<file path="src/rtl/fetch_pkg.sv">
// fetch_pkg
//   Shared types and default widths for the fetch stage.
//   fetch_state_e : run/halt state of the fetch sequencer.
//   FETCH_*       : default parameter values for fetch_stage.
package fetch_pkg;

    typedef enum logic [1:0] {
        IDLE   = 2'd0,
        RUN    = 2'd1,
        HALTED = 2'd2
    } fetch_state_e;

    localparam int unsigned FETCH_PW       = 16;
    localparam int unsigned FETCH_IW       = 9;
    localparam int unsigned FETCH_CW       = 32;
    localparam int unsigned FETCH_RESET_PC = 0;
    localparam int unsigned FETCH_HALT_PC  = 1000;

endpackage

</file>
<file path="src/rtl/sat_counter.sv">
// sat_counter
//   Up-counter that sticks at all-ones instead of wrapping.
//   clk_i  : clock
//   rst_ni : asynchronous active-low reset (count -> 0)
//   clr_i  : synchronous clear, outranks en_i
//   en_i   : count enable
//   cnt_o  : current count
module sat_counter #(
    parameter int unsigned W = 8
) (
    input  logic         clk_i,
    input  logic         rst_ni,
    input  logic         clr_i,
    input  logic         en_i,
    output logic [W-1:0] cnt_o
);

    logic [W-1:0] cnt_q;
    logic [W-1:0] cnt_d;

    always_comb begin
        cnt_d = cnt_q;
        if (clr_i) begin
            cnt_d = '0;
        end else if (en_i && (cnt_q != {W{1'b1}})) begin
            cnt_d = cnt_q + W'(1);
        end
    end

    always_ff @(posedge clk_i or negedge rst_ni) begin
        if (!rst_ni) begin
            cnt_q <= '0;
        end else begin
            cnt_q <= cnt_d;
        end
    end

    assign cnt_o = cnt_q;

endmodule

</file>
<file path="src/rtl/fetch_stage.sv">
// fetch_stage
//   Program counter, instruction ROM addressing and one-entry fetch/decode
//   register, with the run/halt sequencer and cycle/retired counters.
//   clk_i, reset_ni          : clock, asynchronous active-low reset
//   start_i                  : run request pulse (restarts when running)
//   stall_i                  : decode busy, hold fetch register and PC
//   halt_req_i               : decoded halt, end run
//   branch_valid_i/target_i  : redirect fetch, squash in-flight word
//   imem_addr_o / imem_data_i: ROM address (= PC) and combinational word
//   inst_o, inst_pc_o, inst_valid_o : fetch register towards decode
//   halt_o                   : high whenever not running
//   cycle_ct_o, inst_ct_o    : saturating cycle / accepted-instruction counts
//
//   state  | meaning
//   IDLE   | out of reset, waiting for start
//   RUN    | fetching
//   HALTED | run ended by halt_req or reaching HALT_PC, waiting for start
module fetch_stage
    import fetch_pkg::*;
#(
    parameter int unsigned PW       = FETCH_PW,
    parameter int unsigned IW       = FETCH_IW,
    parameter int unsigned CW       = FETCH_CW,
    parameter int unsigned RESET_PC = FETCH_RESET_PC,
    parameter int unsigned HALT_PC  = FETCH_HALT_PC
) (
    input  logic          clk_i,
    input  logic          reset_ni,
    input  logic          start_i,
    input  logic          stall_i,
    input  logic          halt_req_i,
    input  logic          branch_valid_i,
    input  logic [PW-1:0] branch_target_i,
    output logic [PW-1:0] imem_addr_o,
    input  logic [IW-1:0] imem_data_i,
    output logic [IW-1:0] inst_o,
    output logic [PW-1:0] inst_pc_o,
    output logic          inst_valid_o,
    output logic          halt_o,
    output logic [CW-1:0] cycle_ct_o,
    output logic [CW-1:0] inst_ct_o
);

    localparam logic [PW-1:0] RESET_PC_V = PW'(RESET_PC);

    fetch_state_e  state_q, state_d;
    logic [PW-1:0] pc_q, pc_d;
    logic [IW-1:0] inst_q, inst_d;
    logic [PW-1:0] inst_pc_q, inst_pc_d;
    logic          inst_valid_q, inst_valid_d;

    logic running;
    logic at_halt_pc;
    logic inst_accept;

    assign running     = (state_q == RUN);
    // Compare at full integer width so a HALT_PC beyond 2^PW never matches.
    assign at_halt_pc  = (32'(pc_q) == HALT_PC);
    assign inst_accept = running && inst_valid_q && !stall_i && !branch_valid_i;

    always_comb begin
        state_d      = state_q;
        pc_d         = pc_q;
        inst_d       = inst_q;
        inst_pc_d    = inst_pc_q;
        inst_valid_d = inst_valid_q;

        if (start_i) begin
            state_d      = RUN;
            pc_d         = RESET_PC_V;
            inst_valid_d = 1'b0;
        end else if (running) begin
            if (halt_req_i) begin
                state_d      = HALTED;
                inst_valid_d = 1'b0;
            end else if (branch_valid_i) begin
                // Redirect wins over stall: the held word is on the wrong path.
                pc_d         = branch_target_i;
                inst_valid_d = 1'b0;
            end else if (stall_i) begin
                // hold everything
            end else if (at_halt_pc) begin
                state_d      = HALTED;
                inst_valid_d = 1'b0;
            end else begin
                inst_d       = imem_data_i;
                inst_pc_d    = pc_q;
                inst_valid_d = 1'b1;
                pc_d         = pc_q + PW'(1);
            end
        end
    end

    always_ff @(posedge clk_i or negedge reset_ni) begin
        if (!reset_ni) begin
            state_q      <= IDLE;
            pc_q         <= RESET_PC_V;
            inst_q       <= '0;
            inst_pc_q    <= '0;
            inst_valid_q <= 1'b0;
        end else begin
            state_q      <= state_d;
            pc_q         <= pc_d;
            inst_q       <= inst_d;
            inst_pc_q    <= inst_pc_d;
            inst_valid_q <= inst_valid_d;
        end
    end

    sat_counter #(.W(CW)) u_cycle_ct (
        .clk_i  (clk_i),
        .rst_ni (reset_ni),
        .clr_i  (start_i),
        .en_i   (running),
        .cnt_o  (cycle_ct_o)
    );

    sat_counter #(.W(CW)) u_inst_ct (
        .clk_i  (clk_i),
        .rst_ni (reset_ni),
        .clr_i  (start_i),
        .en_i   (inst_accept),
        .cnt_o  (inst_ct_o)
    );

    assign imem_addr_o  = pc_q;
    assign inst_o       = inst_q;
    assign inst_pc_o    = inst_pc_q;
    assign inst_valid_o = inst_valid_q;
    assign halt_o       = !running;

endmodule

</file>
<file path="config.mk">
export PLATFORM = ihp-sg13g2
export DESIGN_NAME = fetch_stage
export DESIGN_NICKNAME = d
export VERILOG_FILES = /design/src/rtl/fetch_pkg.sv /design/src/rtl/sat_counter.sv /design/src/rtl/fetch_stage.sv
export SDC_FILE = /design/constraint.sdc
export NUM_CORES = 1
export LEC_CHECK = 0
export BUFFER_PORTS_ARGS = -buffer_cell sg13g2_buf_2
export CAP_MARGIN = 20
export CORE_ASPECT_RATIO = 1.75
export CORE_MARGIN = 25
export CORE_UTILIZATION = 30
export CTS_CLUSTER_SIZE = 5
export DETAILED_ROUTE_END_ITERATION = 12
export SLEW_MARGIN = 10
export SYNTH_ARGS = -nofsm -noshare
export SYNTH_HDL_FRONTEND = slang
export SYNTH_SLANG_ARGS = --single-unit
</file>
<file path="constraint.sdc">
create_clock -name clk_i -period 1.48 [get_ports clk_i]
set_input_delay 0.074 -clock clk_i [delete_from_list [all_inputs] [get_ports clk_i]]
set_output_delay 0.074 -clock clk_i [all_outputs]
set_load 0.01 [all_outputs]
</file>
# After elaboration in Yosys (flattened, before gate mapping)
# Index checks and enable logic that the tools add are counted.
[classes]
n_bitwise = 5
reduce_logical = 16
n_addsub = 3
eq_ne = 10
n_mux = 22
[op_table]
columns = ["operator", "n"]
rows = [
  ["$mux 32", 4],
  ["$mux 16", 6],
  ["$add 32x1->32 const B", 2],
  ["$ne 32x32->1 const B", 2],
  ["$add 16x1->16 const B", 1],
  ["$eq 16x10->1 const B", 1],
  ["$mux 2", 6],
  ["$reduce_and 4->1", 2],
  ["$mux 1", 6],
  ["$ne 3x2->1 const B", 2],
  ["$ne 3x3->1 const B", 2],
  ["$reduce_and 6->1", 1],
  ["$reduce_bool 2->1", 3],
  ["$logic_and 1x1->1", 5],
  ["$not 1->1", 5],
  ["$ne 4x2->1 const B", 1],
  ["$logic_not 1->1", 3],
  ["$reduce_bool 3->1", 1],
  ["$eq 2x1->1 const B", 1],
  ["$ne 2x2->1 const B", 1],
  ["$reduce_and 2->1", 1],
]
[totals]
regBits = 108
input_bits = 31
out_inout_bits = 107

# Longest topological paths before layout
# Gate-level depths: netlist of the first run.
[depth]
word_depth = 7
ltp_mapped = 9

# Hierarchy
# Synthesis of the first run repeated with hierarchy kept, for this count alone.
[hier_totals]
cells_unflattened = 602
hier_area_um2 = 10419.4
[modules_own_cells]
columns = ["module", "seq_area_each_um2", "cells_per_inst", "area_each_um2", "instances"]
rows = [
  ["sat_counter", 1567.6, 190, 3155.2, 2],
  ["fetch_stage", 2155.5, 222, 4108.9, 1],
]

# Worst setup path before layout of the first run
# No wires, ideal clock.
[synth_timing]
kind = "register to register"
startpoint = "register pc_q[1], in the netlist imem_addr_o[1]"
endpoint = "register inst_pc_q[6], in the netlist inst_pc_o[6]"
arrival_ps = 1251
setup_slack_ps = 106
synth_period_minus_slack_ps = 1374
n_path_buf = 3
stages_incl_launch_ff = 9
cell_sequence = "dfrbpq_1 > buf_16 > or4_1 > nor4_2 > a21oi_2 > nand2_2 > buf_8 > buf_16 > mux2_1"
[synth_between]
elab_chain_cells = 3
[synth_rtl]
columns = ["element", "line", "text"]
rows = [
  ["start: declaration", "fetch_stage.sv:47", "logic [PW-1:0] pc_q, pc_d;"],
  ["start signal: assignment", "fetch_stage.sv:103", "pc_q <= pc_d;"],
  ["$eq 16x10->1", "fetch_stage.sv:58", "assign at_halt_pc = (32'(pc_q) == HALT_PC);"],
  ["$not 1->1 (no source line)", "--", ""],
  ["$reduce_and 6->1 (no source line)", "--", ""],
  ["end signal: assignment", "fetch_stage.sv:105", "inst_pc_q <= inst_pc_d;"],
  ["end: declaration", "fetch_stage.sv:49", "logic [PW-1:0] inst_pc_q, inst_pc_d;"],
]
# No other way between the ends.
# A chain may end at the register's enable or synchronous reset.

# Final worst setup path of the first run
[layout_timing]
startpoint = "register state_q[1]"
endpoint = "register u_inst_ct.cnt_q[25], in the netlist u_inst_ct.cnt_o[25]"
[layout_between]
elab_chain_cells = 6
[layout_rtl]
columns = ["element", "line", "text"]
rows = [
  ["start: declaration", "fetch_stage.sv:46", "fetch_state_e state_q, state_d;"],
  ["start signal: assignment", "fetch_stage.sv:102", "state_q <= state_d;"],
  ["$eq 2x1->1", "fetch_stage.sv:56", "assign running = (state_q == RUN);"],
  ["$logic_and 1x1->1 (3 in series)", "fetch_stage.sv:59", "assign inst_accept = running && inst_valid_q && !stall_i && !branch_valid_i;"],
  ["$logic_and 1x1->1", "sat_counter.sv:25", "end else if (en_i && (cnt_q != {W{1'b1}})) begin"],
  ["$reduce_bool 2->1 (no source line)", "--", ""],
  ["end signal: assignment", "sat_counter.sv:34", "cnt_q <= cnt_d;"],
  ["end: declaration", "sat_counter.sv:18", "logic [W-1:0] cnt_q;"],
]
# No other way between the ends.

==> results of run 1 <==
==> metrics by stage <==
step                 util  cells  cell area (um2)
global route        0.379    894            13700
detailed placement  0.347    845            12500
global placement    0.347    845            12500
finish              0.379    894            13700
floorplan               -    655            11100
CTS                 0.374    880            13500
==> final cells by class <==
cell class,count,share of cell area
repair buffers,275,0.182
clock inverters,4,0.00159
clock buffers,17,0.0548
inverters,39,0.0155
flip-flops and latches,108,0.387
multi-input cells,451,0.358
==> synthesized netlist by cell type (3+ instances only) <==
cell type	instances
and4_1	7
buf_2	12
a21oi_1	31
nor3_2	5
buf_1	26
nor3_1	43
nand2b_1	6
or4_1	3
mux2_2	6
buf_16	3
xor2_1	3
nand4_1	20
and2_1	13
mux2_1	40
nor2b_1	16
nand3_1	35
nor2_1	47
and3_1	5
nand3b_1	3
a22oi_1	8
or3_1	10
buf_4	9
o21ai_1	63
nand2_1	29
or2_1	5
buf_8	7
dfrbpq_1	108
nor4_2	5
inv_1	39
nor4_1	15
xnor2_1	26
==> path summary, 6_finish.rpt <==
check                           slack [ns]  cells after the start                               to                             from
worst max-delay path                  0.06                      7  u_inst_ct.cnt_o[25]$_DFFE_PN0P_           state_q[1]$_DFFE_PN0P_
worst min-delay path                  0.03                      3      imem_addr_o[13]$_DFFE_PN0P_              branch_target_i[13]
worst max register to register        0.06                      7  u_inst_ct.cnt_o[25]$_DFFE_PN0P_           state_q[1]$_DFFE_PN0P_
worst min register to register        0.30                      2  u_inst_ct.cnt_o[29]$_DFFE_PN0P_  u_inst_ct.cnt_o[29]$_DFFE_PN0P_
max in group asynchronous             0.95                      3   u_inst_ct.cnt_o[2]$_DFFE_PN0P_                         reset_ni
min in group asynchronous             0.04                      1         inst_pc_o[8]$_DFFE_PN0P_                         reset_ni
==> critical path, stage by stage, from the launching register on <==
cell	delay, ns
dfrbpq_1	0.18
nand3b_1	0.16
nor3_1	0.24
nand4_1	0.18
buf_4	0.13
buf_2	0.09
nor4_2	0.13
mux2_1	0.19
==> metal layers <==
layer   up-vias  track usage  share of wire
Metal2     2441        0.166           0.58
Metal4        3     0.000440          0.033
Metal1     2841            -              -
Metal5        -            0        0.00057
Metal3      119       0.0784           0.38
==> repair_timing <==
item,4_1_cts,5_1_grt
endpoints found under the setup margin,0,56
hold endpoints to repair,15,0
setup buffers,0,14
gates resized for setup,0,9
hold buffers,14,0
==> power groups by stage <==
stage	Sequential [mW]	Combinational (mW)	Clock [mW]
6_report	4.24	0.620	2.52
5_1_grt	4.26	0.683	2.69
4_1_cts	4.24	0.620	2.58
3_5_place_dp	4.28	0.595	0
3_3_place_gp	4.28	0.591	0
2_1_floorplan	4.31	0.287	0
==> flip-flops by register name, indices dropped and copies added (netlist names) <==
register          cells
state_q               2
u_inst_ct.cnt_o      32
inst_pc_o            16
inst_valid_o          1
u_cycle_ct.cnt_o     32
inst_o                9
imem_addr_o          16
==> cell families (layout without fill, tap and decap cells) <==
family | count (synthesis) | after routing | synth area share
and+or+nand+nor | 269 | 269 | 0.233
muxes | 46 | 46 | 0.0762
xor gates and xnor gates | 29 | 29 | 0.0379
buffers and inverters | 96 | 335 | 0.0849
AOI/OAI and AO/OA | 107 | 107 | 0.0909
DFF | 108 | 108 | 0.477
==> flow_metrics.py, run 1 <==
metrics = {
    "sta": {
        "clock_skew_ns": 0.00616,
        "fin_ws_ns": 0.0559,
        "min_period_over_period": 0.962,
        "hold_viol_final": 0,
        "fin_crit_ns": 1.42,
        "relSlewSlack": 0.862,
        "holdWs_ns": 0.0266,
        "worst_pin_slew_ns": 0.347,
        "setup_viol_count_final": 0,
        "fmax_mhz": 702,
        "drv_fanout": 1,
        "maxSlewViolCount": 0,
        "grt_setup_unrepaired": "false",
        "fin_setup_tns_ns": 0,
    },
    "critical_path": {
        "critical_path_class": "reg -> reg",
        "crit_required_ns": 1.66,
        "cp-start-kind": "flop",
        "worst-path-max-fanout": 5,
        "crit_arrival_ns": 1.61,
        "endpoint_kind": "flop",
    },
    "finish": {
        "n_antenna_cell": 0,
        "regArea_mm2": 0.00529,
        "drive_above_1_share": 0.230,
        "final_nets": 923,
        "layout_common_cells": "buf_2, dfrbpq_1, buf_1",
        "multi_input_comb_area_mm2": 0.00490,
        "layout_commonest_cell": "buf_2",
        "fillCellCount": 2310,
        "syn_to_final_growth_pct": 23.1,
    },
    "run_status": {
        "status": "finished, violations left",
        "violations": "max-fanout violations",
    },
    "cts": {
        "cts_tree": "built",
        "root_buffer": "buf_8",
        "cts_buffers": 17,
        "htree_levels": 4,
        "worstSkewPairLatency_ns": 0.30,
        "cts.clk_slew.worst_paths_ns": 0.03,
        "clock_path_buffers": 2,
        "numClockSinks": 108,
    },
    "detailed_routing": {
        "drc": 0,
        "wl_metal2_mm": 15.5,
        "metal3WireLength_mm": 10.1,
        "drt_first_pass_iters": 4,
        "wl_per_cell_um": 29.7,
        "via_count": 5404,
        "ant_nets": 0,
        "drt_iter0_drc": 375,
        "wl_metal4_um": 878,
        "routed_wl_mm": 26.5,
        "avgViaCountPerCell": 6.04,
    },
    "yosys": {
        "synth_seq_cells": 108,
        "synth_flop_cell": "dfrbpq_1",
        "synth_top_area_frac": 0.477,
        "syn-num-nets": 686,
        "ys_warn_count": 1,
        "ys_seq_area_frac": 0.477,
        "netlist_instances": 655,
        "yosysUniqueCellTypes": 36,
        "avgSynthCellArea_um2": 16.9,
        "synth_area_leaders": "dfrbpq_1, mux2_1, o21ai_1, nor3_1, xnor2_1",
        "yosysTopAreaCell": "dfrbpq_1",
        "syn-cell-area_mm2": 0.0111,
    },
    "die": {
        "initial_utilization": 0.308,
        "die_h_um": 304,
        "die_w_um": 195,
        "ios": 138,
        "die_area_mm2": 0.0595,
        "core_area_mm2": 0.0360,
        "nWellTaps": 0,
        "core.rowCount": 66,
    },
    "grt": {
        "grt_pass1_vias": 5406,
        "grt_usage": 0.0588,
        "antenna_found_initial": 0,
        "grt_max_degree": 17,
        "grt_pass1_wl_mm": 39.7,
        "gr-total-overflow": 0,
    },
    "placed_design": {
        "post-place-ws_ns": 0.0266,
        "hpwl_mm": 21.0,
        "io_buffers": 137,
        "place.gp.congestion": 0.508,
    },
    "power": {
        "power_mw": 7.38,
        "intPower_mw": 6.10,
        "power_frac_clock": 0.341,
        "pwr-share-comb": 0.084,
        "max-vdd-ir-drop_v": 0.0207,
        "p_seq_frac": 0.575,
        "leakage_nw": 1470,
        "netSwitchingFraction": 0.173,
        "power_density_mw_per_mm2": 540,
        "netSwitchingPower_mw": 1.28,
    },
    "min_path": {
        "hold_class": "in -> reg",
    },
    "job": {
        "max-cap-violations": 0,
    },
}
(Power assumes the default switching activity.)
==> run 2: changes to the inputs <==
--- a/config.mk
+++ b/config.mk
@@ -5,13 +5,14 @@
 export SDC_FILE = /design/constraint.sdc
 export NUM_CORES = 1
 export LEC_CHECK = 0
-export BUFFER_PORTS_ARGS = -buffer_cell sg13g2_buf_2
 export CAP_MARGIN = 20
 export CORE_ASPECT_RATIO = 1.75
 export CORE_MARGIN = 25
 export CORE_UTILIZATION = 30
 export CTS_CLUSTER_SIZE = 5
 export DETAILED_ROUTE_END_ITERATION = 12
+export DONT_BUFFER_PORTS = 1
+export PLACE_DENSITY_LB_ADDON = 0.25
 export SLEW_MARGIN = 10
 export SYNTH_ARGS = -nofsm -noshare
 export SYNTH_HDL_FRONTEND = slang
==> flow_metrics.py, run 2 (synthesized netlist as in run 1, its figures left out) <==
metrics = {
    "run_status": {
        "status": "finished, violations left",
        "violations": "negative hold slack, max-fanout violations",
    },
    "placed_design": {
        "placed_cells_incl_taps": 711,
        "place.gp.congestion": 0.509,
        "place_area_mm2": 0.0112,
        "io_buffers": 0,
        "hpwl_mm": 19.6,
    },
    "die": {
        "nWellTaps": 0,
        "die_h_um": 304,
        "core_area_mm2": 0.0360,
        "initial_utilization": 0.308,
        "die_area_mm2": 0.0595,
        "die_w_um": 195,
        "core.rowCount": 66,
        "ios": 138,
    },
    "finish": {
        "n_antenna_cell": 0,
        "drive_above_1_share": 0.0749,
        "syn_to_final_growth_pct": 18.4,
        "layout_common_cells": "dfrbpq_1, buf_1, o21ai_1",
        "postLayoutCellArea_mm2": 0.0131,
        "finalNonFillerCells": 801,
        "final_nets": 830,
        "layout_commonest_cell": "dfrbpq_1",
    },
    "power": {
        "max-vdd-ir-drop_v": 0.00564,
        "leakage_nw": 1510,
        "power_mw": 7.25,
        "power_density_mw_per_mm2": 552,
    },
    "cts": {
        "numClockSinks": 108,
        "cts_buffers": 17,
        "htree_levels": 4,
        "cts.clk_slew.worst_paths_ns": 0.03,
        "cts_tree": "built",
        "worstSkewPairLatency_ns": 0.31,
        "root_buffer": "buf_8",
        "clock_path_buffers": 2,
    },
    "grt": {
        "grt_usage": 0.0606,
        "grt_max_degree": 105,
        "grt_pass1_wl_mm": 40.0,
        "grt_pass1_vias": 5088,
        "gr-total-overflow": 0,
        "antenna_found_initial": 0,
    },
    "sta": {
        "worst_pin_slew_ns": 0.463,
        "setup_viol_count_final": 0,
        "maxSlewViolCount": 0,
        "hold_viol_final": 129,
        "grt_setup_unrepaired": "true",
        "min_period_over_period": 0.941,
        "clock_skew_ns": 0.00658,
        "holdWs_ns": -0.143,
        "relSlewSlack": 0.815,
        "fmax_mhz": 718,
        "fin_setup_tns_ns": 0,
        "drv_fanout": 5,
        "fin_crit_ns": 1.39,
    },
    "detailed_routing": {
        "avgViaCountPerCell": 6.41,
        "wl_per_cell_um": 34.7,
        "ant_nets": 0,
        "routed_wl_mm": 27.8,
        "drt_first_pass_iters": 4,
        "drt_iter0_drc": 307,
        "via_count": 5138,
        "drc": 0,
    },
    "min_path": {
        "hold_end": "imem_addr_o[8]$_DFFE_PN0P_",
        "hold_depth": 1,
        "hold_class": "in -> reg",
        "min_from": "start_i",
    },
    "critical_path": {
        "reg2reg_to": "u_inst_ct.cnt_o[26]$_DFFE_PN0P_",
        "path_delay_family": "simple AND/OR/NAND/NOR gates",
        "endpoint_kind": "flop",
        "critical_path_class": "reg -> reg",
        "reg2reg_from": "u_inst_ct.cnt_o[20]$_DFFE_PN0P_",
        "r2r_slack_ns": 0.09,
        "crit_required_ns": 1.65,
        "worst-path-max-fanout": 8,
        "crit_arrival_ns": 1.56,
        "cp-start-kind": "flop",
        "cp_slowest_cell": "and4_2",
        "slowest_delay_ns": 0.24,
        "crit_buf_inv": 2,
        "r2r_cells": 7,
        "cp_cell_sequence": "and4_1, and4_2, nand4_1, buf_4, buf_1, or3_1, a21oi_1",
    },
    "job": {
        "max-cap-violations": 0,
    },
}
## run 2: cell types whose count changed in the layout (fill, tap and decap cells not counted), sizes merged
cell         previous run  this run
buf                   278       137
dlygate4sd3            14        62
## run 2: layout make-up
type	count	area [um2]
clock inverter	4	21.8
fill	2275	22900
timing repair buffer	182	1980
clock buffer	17	749
multi-input combinational	451	4880
sequential	108	5290
inverter	39	212
## run 2: how the worst max path moves through the flow
stage	startpoint	endpoint	slack [ns]	depth (start not counted)
global placement	state_q[0]$_DFFE_PN0P_	u_cycle_ct.cnt_o[27]$_DFFE_PN0P_	0.04	7
finish	u_inst_ct.cnt_o[20]$_DFFE_PN0P_	u_inst_ct.cnt_o[26]$_DFFE_PN0P_	0.09	7
CTS	state_q[0]$_DFFE_PN0P_	imem_addr_o[5]$_DFFE_PN0P_	0.004	5
floorplan	imem_addr_o[1]$_DFFE_PN0P_	inst_pc_o[6]$_DFFE_PN0P_	0.11	8
global route	imem_addr_o[0]$_DFFE_PN0P_	imem_addr_o[8]$_DFFE_PN0P_	-0.02	5
detailed placement	u_inst_ct.cnt_o[4]$_DFFE_PN0P_	u_inst_ct.cnt_o[20]$_DFFE_PN0P_	0.02	6
## run 2: routing by layer
layer / vias up / GRT usage / routed length [um]
Metal1: 2653 / - / -
Metal5: - / 0 / 0
Metal2: 2389 / 0.161 / 15500
Metal4: 0 / 0.00169 / 687
Metal3: 96 / 0.0874 / 11600
## run 2: where the power goes
part	switching [mW]	total [mW]	internal (mW)
logic	0.204	0.429	0.225
registers	0.111	4.29	4.18
clock network	0.901	2.53	1.63
total	1.22	7.25	6.03
## run 2: repair_timing
action	CTS	global route
setup endpoints to repair	0	47
setup buffers	0	6
hold buffers	50	13
hold endpoints to repair	89	57
resized for setup	0	10
## run 2: through the flow
stage | util | hold slack, ns | setup slack [ns]
floorplan | - | 0.171 | 0.106
global placement | 0.312 | 0.198 | 0.0362
detailed placement | 0.312 | 0.208 | 0.0195
CTS | 0.356 | -0.146 | 0.00430
global route | 0.365 | -0.0735 | -0.0178
finish | 0.365 | -0.143 | 0.0874
==> run 3: changes to the inputs <==
--- a/config.mk
+++ b/config.mk
@@ -12,6 +12,7 @@
 export CTS_CLUSTER_SIZE = 5
 export DETAILED_ROUTE_END_ITERATION = 12
 export DONT_BUFFER_PORTS = 1
+export HOLD_SLACK_MARGIN = 0.15
 export PLACE_DENSITY_LB_ADDON = 0.25
 export SLEW_MARGIN = 10
 export SYNTH_ARGS = -nofsm -noshare
==> constraint.sdc (replaced) <==
create_clock -name clk_i -period 1.3 [get_ports clk_i]
set_input_delay 0.065 -clock clk_i [delete_from_list [all_inputs] [get_ports clk_i]]
set_output_delay 0.065 -clock clk_i [all_outputs]
set_load 0.01 [all_outputs]
==> flow_metrics.py, run 3 (synthesized netlist as in run 1, its figures left out) <==
metrics = {
    "critical_path": {
        "crit_arrival_ns": 1.50,
        "r2r_cells": 8,
        "critical_path_class": "reg -> reg",
        "crit_required_ns": 1.48,
        "cp-start-kind": "flop",
        "startpoint": "u_inst_ct.cnt_o[2]$_DFFE_PN0P_",
        "worst-path-max-fanout": 5,
        "cp_slowest_cell": "and4_2",
        "crit_top_cell": "buf_1",
        "slowest_delay_ns": 0.21,
        "reg2reg_from": "u_inst_ct.cnt_o[2]$_DFFE_PN0P_",
        "endpoint_kind": "flop",
        "cp_cell_sequence": "nand3_1, buf_1, nor4_2, buf_2, and4_2, buf_1, nor3_2, mux2_1",
    },
    "sta": {
        "fin_crit_ns": 1.32,
        "fmax_mhz": 758,
        "setup_viol_count_final": 5,
        "hold_viol_final": 115,
        "holdWs_ns": -0.115,
        "clock_skew_ns": 0.00943,
        "drv_fanout": 2,
        "relSlewSlack": 0.881,
        "fin_setup_tns_ns": -0.0479,
        "fin_ws_ns": -0.0191,
        "worst_pin_slew_ns": 0.298,
        "maxSlewViolCount": 0,
        "grt_setup_unrepaired": "true",
        "min_period_over_period": 1.01,
    },
    "die": {
        "ios": 138,
        "initial_utilization": 0.308,
        "core_area_mm2": 0.0360,
        "nWellTaps": 0,
        "die_h_um": 304,
        "core.rowCount": 66,
        "die_w_um": 195,
        "die_area_mm2": 0.0595,
    },
    "detailed_routing": {
        "drt_iter0_drc": 380,
        "ant_nets": 0,
        "wl_per_cell_um": 32.2,
        "routed_wl_mm": 28.5,
        "via_count": 5493,
        "drc": 0,
        "drt_first_pass_iters": 4,
        "avgViaCountPerCell": 6.21,
    },
    "run_status": {
        "status": "finished, violations left",
        "violations": "negative hold slack, max-fanout violations, negative setup slack",
    },
    "placed_design": {
        "hpwl_mm": 19.9,
        "placed_cells_incl_taps": 746,
        "place_area_mm2": 0.0117,
        "io_buffers": 0,
        "place.gp.congestion": 0.510,
    },
    "power": {
        "power_density_mw_per_mm2": 585,
        "leakage_nw": 1440,
        "max-vdd-ir-drop_v": 0.0124,
    },
    "cts": {
        "root_buffer": "buf_8",
        "cts_buffers": 17,
        "numClockSinks": 108,
        "htree_levels": 4,
        "cts_tree": "built",
        "cts.clk_slew.worst_paths_ns": 0.03,
        "clock_path_buffers": 2,
        "worstSkewPairLatency_ns": 0.30,
    },
    "finish": {
        "postLayoutCellArea_mm2": 0.0144,
        "layout_commonest_cell": "buf_1",
        "finalNonFillerCells": 885,
        "fillCellCount": 2235,
        "drive_above_1_share": 0.133,
        "layout_common_cells": "buf_1, dfrbpq_1, dlygate4sd3_1",
        "final_nets": 903,
        "n_antenna_cell": 0,
        "syn_to_final_growth_pct": 30.1,
        "fin_util": 0.400,
    },
    "grt": {
        "grt_pass1_vias": 5376,
        "grt_pass1_wl_mm": 41.3,
        "grt_max_degree": 109,
        "antenna_found_initial": 0,
        "grt_usage": 0.0614,
        "gr-total-overflow": 0,
    },
    "job": {
        "max-cap-violations": 0,
    },
    "min_path": {
        "hold_class": "in -> async",
    },
}
run 3: worst paths after layout:
| path | to | slack, ns |
|---|---|---|
| max | u_inst_ct.cnt_o[5]$_DFFE_PN0P_ | -0.02 |
| min | inst_pc_o[7]$_DFFE_PN0P_ | -0.11 |
| max reg2reg | u_inst_ct.cnt_o[5]$_DFFE_PN0P_ | -0.02 |
| min reg2reg | imem_addr_o[2]$_DFFE_PN0P_ | 0.35 |
| max in group asynchronous | inst_o[1]$_DFFE_PN0P_ | 1.33 |
| min in group clk_i | imem_addr_o[13]$_DFFE_PN0P_ | -0.06 |
run 3: metrics by stage:
stage	total power [mW]	setup slack, ns
4_1_cts	8.45	-0.0275
3_3_place_gp	5.32	-0.0704
6_report	8.44	-0.0191
2_1_floorplan	5.23	-0.0440
5_1_grt	8.72	-0.104
3_5_place_dp	5.33	-0.0832
run 3: final cells by class:
class / instances / area (um2) / area share
Clock buffer: 28 / 829 / 0.0574
Inverter: 39 / 212 / 0.0147
Sequential cell: 108 / 5300 / 0.367
Multi-Input combinational cell: 451 / 5060 / 0.351
Clock inverter: 4 / 21.8 / 0.00151
Timing Repair Buffer: 255 / 3000 / 0.208
run 3: timing repair:
item                                   4_1_cts  5_1_grt
setup endpoints to repair                   82       91
hold buffers                                60       16
endpoints found under the hold margin      199      148
pin swaps                                   12       27
resized for setup                           11       55
setup buffers                                9       25
run 3: critical path, delay by kind of cell, from the launching register on:
family	cells	cell delay, ns
and+or+nand+nor	4	0.56
buffers and inverters	3	0.34
DFF	1	0.18
muxes	1	0.13
run 3: power breakdown:
part | switching (mW) | internal, mW | total, mW
Clock | 1.04 | 1.95 | 2.99
Combinational | 0.247 | 0.320 | 0.568
Sequential | 0.125 | 4.76 | 4.88
Total | 1.41 | 7.03 | 8.44
run 3: metal layers:
layer	up-vias	routed length (um)	global-route usage
Metal1	2815	-	-
Metal5	-	0	0
Metal2	2592	16600	0.168
Metal4	0	530	0.00110
Metal3	86	11400	0.0861
